`config.mk`:
```
export PLATFORM = ihp-sg13g2
export DESIGN_NAME = json_token_scanner
export DESIGN_NICKNAME = d
export VERILOG_FILES = /design/src/rtl/json_token_scanner.sv
export SDC_FILE = /design/constraint.sdc
export NUM_CORES = 1
export LEC_CHECK = 0
export BUFFER_PORTS_ARGS = -buffer_cell sg13g2_buf_1
export CAP_MARGIN = 20
export CORE_MARGIN = 20
export CORE_UTILIZATION = 63
export DETAILED_ROUTE_END_ITERATION = 7
export GPL_TIMING_DRIVEN = 0
export PLACE_DENSITY = 0.89
export SLEW_MARGIN = 20
export SYNTH_ARGS = -nofsm -noshare
export SYNTH_HDL_FRONTEND = slang
export SYNTH_SLANG_ARGS = --single-unit
```
`constraint.sdc`:
```
create_clock -name clk -period 4 [get_ports clk]
set_input_delay 0.8 -clock clk [delete_from_list [all_inputs] [get_ports clk]]
set_output_delay 0.8 -clock clk [all_outputs]
set_load 0.05 [all_outputs]
```
`src/rtl/json_token_scanner.sv`:
```
`default_nettype none
// ============================================================================
// json_token_scanner : streaming JSON lexer, bytes in -> token stream out
// Revision 1.0
// ============================================================================
module json_token_scanner #(
    parameter int DEPTH = 16,
    parameter int IDX_W = 16
) (
    input  logic             clk,
    input  logic             rst,
    input  logic             in_valid,
    output logic             in_ready,
    input  logic [7:0]       in_data,
    input  logic             in_last,
    output logic             out_valid,
    input  logic             out_ready,
    output logic [3:0]       out_kind,
    output logic [IDX_W-1:0] out_idx,
    output logic [IDX_W-1:0] out_len,
    output logic             err_valid,
    output logic [2:0]       err_kind,
    output logic [IDX_W-1:0] err_idx
);
    localparam int            DW        = $clog2(DEPTH + 1);
    localparam logic [DW-1:0] DEPTH_MAX = DW'(DEPTH);

    localparam logic [3:0] K_OBJ_BEGIN = 4'd0, K_OBJ_END = 4'd1, K_ARR_BEGIN = 4'd2;
    localparam logic [3:0] K_ARR_END   = 4'd3, K_COLON   = 4'd4, K_COMMA     = 4'd5;
    localparam logic [3:0] K_STRING    = 4'd6, K_SCALAR  = 4'd7, K_EOF       = 4'd8;

    localparam logic [2:0] E_NONE       = 3'd0, E_UNBALANCED   = 3'd1, E_DEPTH    = 3'd2;
    localparam logic [2:0] E_EOF_STRING = 3'd3, E_EOF_UNCLOSED = 3'd4, E_BAD_ESC  = 3'd5;
    localparam logic [2:0] E_CTRL       = 3'd6;

    typedef enum logic [2:0] {
        SCAN   = 3'd0,
        STRING = 3'd1,
        ESCAPE = 3'd2,
        SCALAR = 3'd3,
        FINISH = 3'd4,
        ERROR  = 3'd5
    } state_t;

    state_t           state, state_n;
    logic [IDX_W-1:0] idx, idx_n, tok_idx, tok_idx_n, tok_len, tok_len_n, last_idx, last_idx_n;
    logic [DW-1:0]    depth, depth_n;
    logic [DEPTH-1:0] stack, stack_n;
    logic             scal_pend, scal_pend_n;
    logic             out_valid_n, err_valid_n;
    logic [3:0]       out_kind_n;
    logic [IDX_W-1:0] out_idx_n, out_len_n, err_idx_n;
    logic [2:0]       err_kind_n, err, eof_err, err_f;
    logic             is_ws, is_struct, is_term, esc_ok, slot_free, accept, close_arr;

    assign is_ws     = in_data inside {8'h20, 8'h09, 8'h0A, 8'h0D};
    assign is_struct = in_data inside {8'h7B, 8'h7D, 8'h5B, 8'h5D, 8'h3A, 8'h2C};
    assign is_term   = is_ws || is_struct || (in_data == 8'h22);
    assign esc_ok    = in_data inside {8'h22, 8'h5C, 8'h2F, 8'h62, 8'h66, 8'h6E, 8'h72, 8'h74, 8'h75};
    assign close_arr = (in_data == 8'h5D);
    assign slot_free = !out_valid || out_ready;

    // A scalar terminator is held back so SCAN can re-examine it next cycle
    assign in_ready = !rst && !err_valid && slot_free &&
                      ((state == SCAN) || (state == STRING) || (state == ESCAPE) ||
                       ((state == SCALAR) && !is_term));
    assign accept   = in_valid && in_ready;

    always_comb begin
        state_n     = state;
        idx_n       = idx;
        depth_n     = depth;
        stack_n     = stack;
        tok_idx_n   = tok_idx;
        tok_len_n   = tok_len;
        last_idx_n  = last_idx;
        scal_pend_n = scal_pend;
        out_valid_n = out_valid && !out_ready;
        out_kind_n  = out_kind;
        out_idx_n   = out_idx;
        out_len_n   = out_len;
        err_valid_n = err_valid;
        err_kind_n  = err_kind;
        err_idx_n   = err_idx;
        err         = E_NONE;
        eof_err     = E_NONE;
        err_f       = E_NONE;

        case (state)
            SCAN: if (accept) begin
                idx_n     = idx + IDX_W'(1);
                out_idx_n = idx;
                out_len_n = '0;
                if (in_data == 8'h7B || in_data == 8'h5B) begin
                    if (depth == DEPTH_MAX) err = E_DEPTH;
                    else begin
                        stack_n     = {stack[DEPTH-2:0], in_data == 8'h5B};
                        depth_n     = depth + DW'(1);
                        out_valid_n = 1'b1;
                        out_kind_n  = (in_data == 8'h7B) ? K_OBJ_BEGIN : K_ARR_BEGIN;
                    end
                end else if (in_data == 8'h7D || close_arr) begin
                    if (depth == '0 || stack[0] != close_arr) err = E_UNBALANCED;
                    else begin
                        stack_n     = {1'b0, stack[DEPTH-1:1]};
                        depth_n     = depth - DW'(1);
                        out_valid_n = 1'b1;
                        out_kind_n  = close_arr ? K_ARR_END : K_OBJ_END;
                    end
                end else if (in_data == 8'h3A || in_data == 8'h2C) begin
                    out_valid_n = 1'b1;
                    out_kind_n  = (in_data == 8'h3A) ? K_COLON : K_COMMA;
                end else if (in_data == 8'h22) begin
                    state_n   = STRING;
                    tok_idx_n = idx;
                    tok_len_n = '0;
                end else if (!is_ws) begin
                    state_n   = SCALAR;
                    tok_idx_n = idx;
                    tok_len_n = IDX_W'(1);
                end
            end
            SCALAR: begin
                if (in_valid && is_term && slot_free) begin
                    state_n     = SCAN;
                    out_valid_n = 1'b1;
                    out_kind_n  = K_SCALAR;
                    out_idx_n   = tok_idx;
                    out_len_n   = tok_len;
                end else if (accept) begin
                    idx_n     = idx + IDX_W'(1);
                    tok_len_n = tok_len + IDX_W'(1);
                end
            end
            STRING: if (accept) begin
                idx_n = idx + IDX_W'(1);
                if (in_data == 8'h22) begin
                    state_n     = SCAN;
                    out_valid_n = 1'b1;
                    out_kind_n  = K_STRING;
                    out_idx_n   = tok_idx;
                    out_len_n   = tok_len;
                end else begin
                    tok_len_n = tok_len + IDX_W'(1);
                    if (in_data == 8'h5C) state_n = ESCAPE;
                    else if (in_data < 8'h20) err = E_CTRL;
                end
            end
            ESCAPE: if (accept) begin
                idx_n     = idx + IDX_W'(1);
                tok_len_n = tok_len + IDX_W'(1);
                state_n   = STRING;
                if (!esc_ok) err = E_BAD_ESC;
            end
            FINISH: if (slot_free) begin
                out_valid_n = 1'b1;
                if (scal_pend) begin
                    scal_pend_n = 1'b0;
                    out_kind_n  = K_SCALAR;
                    out_idx_n   = tok_idx;
                    out_len_n   = tok_len;
                end else begin
                    out_kind_n = K_EOF;
                    out_idx_n  = last_idx;
                    out_len_n  = '0;
                    state_n    = SCAN;
                    idx_n      = '0;
                    depth_n    = '0;
                    stack_n    = '0;
                end
            end
            default: ;
        endcase

        // End-of-document checks look at where this byte left the lexer
        if (accept && in_last) begin
            last_idx_n = idx;
            if (state_n == STRING || state_n == ESCAPE) eof_err = E_EOF_STRING;
            else if (depth_n != '0)                     eof_err = E_EOF_UNCLOSED;
        end
        err_f = err;
        if (eof_err != E_NONE && (err == E_NONE || eof_err < err)) err_f = eof_err;

        if (err_f != E_NONE) begin
            state_n     = ERROR;
            out_valid_n = out_valid && !out_ready;
            out_kind_n  = out_kind;
            out_idx_n   = out_idx;
            out_len_n   = out_len;
            err_valid_n = 1'b1;
            err_kind_n  = err_f;
            err_idx_n   = idx;
        end else if (accept && in_last) begin
            scal_pend_n = (state_n == SCALAR);
            state_n     = FINISH;
        end
    end

    always_ff @(posedge clk) begin
        if (rst) begin
            state     <= SCAN;
            idx       <= '0;
            depth     <= '0;
            stack     <= '0;
            tok_idx   <= '0;
            tok_len   <= '0;
            last_idx  <= '0;
            scal_pend <= 1'b0;
            out_valid <= 1'b0;
            out_kind  <= '0;
            out_idx   <= '0;
            out_len   <= '0;
            err_valid <= 1'b0;
            err_kind  <= '0;
            err_idx   <= '0;
        end else begin
            state     <= state_n;
            idx       <= idx_n;
            depth     <= depth_n;
            stack     <= stack_n;
            tok_idx   <= tok_idx_n;
            tok_len   <= tok_len_n;
            last_idx  <= last_idx_n;
            scal_pend <= scal_pend_n;
            out_valid <= out_valid_n;
            out_kind  <= out_kind_n;
            out_idx   <= out_idx_n;
            out_len   <= out_len_n;
            err_valid <= err_valid_n;
            err_kind  <= err_kind_n;
            err_idx   <= err_idx_n;
        end
    end
endmodule
`default_nettype wire

```
Word level (Yosys, flattened, before mapping)
Cells that the tools add are included.

operators by class
  add/subtract/negate cells = 4
  multiply operators = 0
  divide/modulo/power cells = 0
  order comparisons = 2
  equality and inequality tests = 46
  shift-type cells = 0
  multiplexer cells = 109
  bitwise operators = 4
  reductions and logical operators = 48

operators with widths
  kind                                                                    count
  16-bit two-way mux                                                      33
  16-bit case mux with 4 select lines                                     3
  8-bit by 7-bit equality test with 1-bit output (second input constant)  11
  3-bit two-way mux                                                       27
  16-bit case mux with 3 select lines                                     1
  4-bit two-way mux                                                       11
  8-bit by 6-bit equality test with 1-bit output (second input constant)  5
  5-bit two-way mux                                                       7
  16-bit by 1-bit adder with 16-bit output (second input constant)        2
  16-bit case mux with 2 select lines                                     1
  8-bit by 4-bit equality test with 1-bit output (second input constant)  3
  1-bit two-way mux                                                       18
  2-bit inequality test (second input constant)                           9
  4-bit case mux with 4 select lines                                      1
  3-bit case mux with 5 select lines                                      1
  7-bit AND reduction                                                     2
  3-bit by 2-bit equality test with 1-bit output (second input constant)  4
  1-bit logical OR                                                        12
  4-bit nonzero test                                                      3
  1-bit logical AND                                                       10
  5-bit case mux with 2 select lines                                      1
  10-bit AND reduction                                                    1
  3-bit case mux with 3 select lines                                      1
  9-bit AND reduction                                                     1
  other kinds (28)                                                        45

storage, ports and cells
  bits in registers = 146
  latch bits = 0
  memory bits (writable) = 0
  bits in read-only memories = 0
  output and inout port bits = 58
  logic and storage cells = 229
  memories = 0

Logic depth before layout (Yosys ltp)
  word-level depth = 22
  gate-level depth with buffers = 16
  gate-level depth less buffers = 9

Worst setup path after synthesis
OpenSTA, ideal clock, no wires.

  path type = input to output
  from = in in_data[1]
  to = out in_ready
  data arrival time = 1.817 ns
  path slack = 1.383 ns
  stages on the path = 8
  buffers on the path = 3
  cells stage by stage = buf_8 -> nand3b_1 -> buf_4 -> nor2_1 -> a221oi_1 -> nand3_1 -> buf_2 -> a21oi_1

on the way
  longest elaborated chain between the ends = 8

RTL lines
  element                                                                 RTL line  text
  start, declared                                                         14        input logic [7:0] in_data,
  8-bit by 7-bit equality test with 1-bit output (tied with other cells)  57        assign is_struct = in_data inside {8'h7B, 8'h7D, 8'h5B, 8'h5D, 8'h3A, 8'h2C};
  6-bit nonzero test / 4-bit nonzero test (equally long branches)         57, 56
  1-bit logical OR                                                        58        assign is_term = is_ws || is_struct || (in_data == 8'h22);
  1-bit logical OR *                                                      58
  1-bit logical NOT *                                                     66        ((state == SCALAR) && !is_term));
  1-bit logical AND *                                                     66
  1-bit logical OR *                                                      65        ((state == SCAN) || (state == STRING) || (state == ESCAPE) ||
  1-bit logical AND *                                                     64        assign in_ready = !rst && !err_valid && slot_free &&
  end, declared                                                           13        output logic in_ready,

Mark *: on every way between the ends. The rest lies on a longest branch, timed or not.

Worst setup path after layout
  from = in in_data[2]
  to = reg err_idx[4]

on the way
  longest elaborated chain between the ends = 20

RTL lines
  element                                                                                  RTL line  text
  branches (longest 18 deep; another with 8-bit by 6-bit equality test with 1-bit output)  -
  3-bit two-way mux *                                                                      182       if (eof_err != E_NONE && (err == E_NONE || eof_err < err)) err_f = eof_err;
  3-bit nonzero test *                                                                     184       if (err_f != E_NONE) begin
  end signal, assigned                                                                     231       err_idx <= err_idx_n;
  end, declared                                                                            23        output logic [IDX_W-1:0] err_idx

Mark *: on every way between the ends.
A chain may end at the register's enable or synchronous reset.

==> results.json <==
{
  "hp-class": "flip-flop to flip-flop",
  "critPathCaptureType": "flip-flop",
  "r2r_slack_ps": 1060,
  "path_max_fanout": 8,
  "chipWidth_um": 198,
  "die_h_um": 198,
  "drt_iter0_markers": 668,
  "wl_metal3_um": 14100,
  "insertion_delay_ps": 370,
  "fin_nets": 1381,
  "insertedDiodeCount": 0,
  "worst_pin_slew_ps": 416,
  "grt_max_degree": 17,
  "ys_seq_area_share_pct": 45.4,
  "netlist_top_cells_area": "dfrbpq_1 (45%), a21oi_1 (7.5%), mux2_1 (5.5%)",
  "port_buffers": 63,
  "cts_hold_buf": 0,
  "fin_setup_tns_ps": 0,
  "min_path_cells": 2,
  "cts-root-buf": "buf_8",
  "cts_tree": "built",
  "drive_gt1_share_pct": 6.23,
  "hp-start": "out_len[11]",
  "dr.pass1.iters": 5,
  "die-area_um2": 39300,
  "r2r-end": "err_idx[4]",
  "synth_top_area_share_pct": 45.4,
  "cts_setup_buffers": 0,
  "required_ps": 4250,
  "reg2regPathDepth": 14,
  "maxSlewViolCount": 0,
  "synth_cells": 1039,
  "synthesis.area_um2": 15800,
  "violations": "max-fanout violations",
  "clock_sinks": 146,
  "min_period_ps": 3400,
  "antenna_found_initial": 0,
  "finalCritPeriodShare_pct": 85.1,
  "rows": 41,
  "yosys_register_bits": 146,
  "skew_ps": 10.6,
  "wl_per_cell_um": 25.6,
  "final_cell_mix": "buf_1 (217), dfrbpq_1 (146), tiehi (146)",
  "rsz0062_at_grt": "no",
  "timing.rr.start": "state[0]",
  "syn_to_final_growth_pct": 22.8,
  "p_leak_nw": 452,
  "setup-violations-final": 0,
  "crit_type": "input pin to flip-flop",
  "gp_congestion": 0.487,
  "min_delay_worst_endpoint": "out_len[11]",
  "max_freq_mhz": 294,
  "drtAntennaViolNets": 0,
  "taps": 0,
  "arrival_ps": 3650,
  "ioPinCount": 71,
  "slew_headroom_pct": 83.4,
  "fill_cells": 994,
  "hold_violations": 0,
  "grt_use_total_pct": 12.1,
  "drv_fanout": 1,
  "grt-ovfl-total": 0,
  "cts_resized": 0,
  "grt_pass1_vias": 8228,
  "initial_utilization_pct": 64.4,
  "via_per_inst": 6.22,
  "syn_area_per_cell_um2": 15.2,
  "metal4_length_um": 2530,
  "grt_first_pass_wirelength_um": 55200,
  "status": "finished, violations left",
  "totalWireLength_um": 35300,
  "yosys.area.top_type": "dfrbpq_1",
  "clk_pin_slew_worst_paths_ps": 20,
  "drc": 0,
  "p_per_area_nw_per_um2": 238,
  "final_common_cell": "buf_1",
  "cts_max_path_buffers": 3,
  "synth_warnings": 1,
  "hold_slack_ps": 297,
  "hpwl_um": 26700,
  "startpoint_type": "input pin",
  "vias": 8581,
  "wl_metal2_um": 18600,
  "coreArea_um2": 24500,
  "cts_made_buffers": 49,
  "maxCapViolCount": 0,
  "h-tree-depth": 5,
  "synthDistinctLibCells": 33,
  "vdd_drop_max_mv": 10.1
}
cells in the mapped netlist (all sizes together):
| master | number |
|---|---|
| a21o | 10 |
| nor3 | 53 |
| or3 | 5 |
| and3 | 10 |
| or4 | 4 |
| mux2 | 48 |
| and2 | 19 |
| nand2b | 16 |
| nor4 | 10 |
| tiehi | 1 |
| nand2 | 82 |
| nor2 | 74 |
| a21oi | 133 |
| nor2b | 66 |
| or2 | 6 |
| dfrbpq | 146 |
| a22oi | 26 |
| buf | 117 |
| nand4 | 17 |
| inv | 41 |
| o21ai | 85 |
| nand3 | 32 |
| nand3b | 21 |
| xor2 | 1 |
| and4 | 7 |
| a221oi | 4 |
| xnor2 | 5 |
where the power goes:
part | internal, W | switching (W)
registers | 0.00208 | 0.0000225
clock network | 0.00120 | 0.000534
logic | 0.000271 | 0.000509
metrics by stage:
stage	power, W	cell area [µm²]	utilization (%)	setup WS, ps	instances
floorplan	0.00267	16800	-	1380	1184
global placement	0.00282	17300	70.5	1040	1247
detailed placement	0.00288	17800	72.6	259	1317
CTS	0.00460	19400	79.1	624	1380
global route	0.00475	19400	79.1	380	1380
finish	0.00461	19400	79.1	597	1380
critical path, cell delays in order:
cell      delay, ps
buf_1            70
buf_8            80
buf_1           130
nand2b_1        130
nor3_1          210
buf_2           150
buf_1           170
xnor2_1         140
nor4_1           80
nor4_1          180
and4_1          210
buf_1           150
nand2_1         120
a21oi_2         100
buf_8           100
buf_1           230
buf_16          140
buf_1           220
mux2_1          220
kinds of logic after synthesis:
logic type,Yosys count,synth area share [%]
AO/OA/AOI/OAI,258,15.6
XOR/XNOR,6,0.553
buffers and inverters,158,8.80
flip-flops,146,45.4
multiplexers,48,5.53
other,1,0.0461
AND/OR/NAND/NOR,422,24.1
metal layers:
| metal | up-vias | track usage [%] | share of wire, % |
|---|---|---|---|
| Metal1 | 4206 | - | - |
| Metal2 | 3894 | 32.6 | 53 |
| Metal3 | 464 | 17.1 | 40 |
| Metal4 | 17 | 0.570 | 7.2 |
| Metal5 | - | 0 | 0.24 |
sequential cells by signal, summed over array words and instances, names as in the netlist:
register	cells
scal_pend	1
depth	5
out_valid	1
out_idx	16
idx	16
err_valid	1
last_idx	16
out_len	16
err_idx	16
stack	16
state	3
tok_idx	16
tok_len	16
out_kind	4
err_kind	3
final cells by class:
cell class / instances / area (µm²) / share of cell area, %
multi-input cells: 734 / 7210 / 37.2
flip-flops and latches: 146 / 7150 / 37.0
clock buffers: 49 / 1500 / 7.77
plain buffers: 117 / 1160 / 6.01
tie cells: 146 / 1060 / 5.48
repair buffers: 133 / 965 / 4.99
inverters: 41 / 223 / 1.15
clock inverters: 14 / 76.2 / 0.394
worst max-delay path by stage:
| stage | start | end |
|---|---|---|
| floorplan | in_data[1] | in_ready |
| global placement | in_data[0] | out_idx[7] |
| detailed placement | in_data[2] | err_idx[4] |
| CTS | in_data[2] | err_idx[4] |
| global route | in_data[2] | err_idx[4] |
| finish | in_data[2] | err_idx[4] |
(Power assumes the default switching activity.)
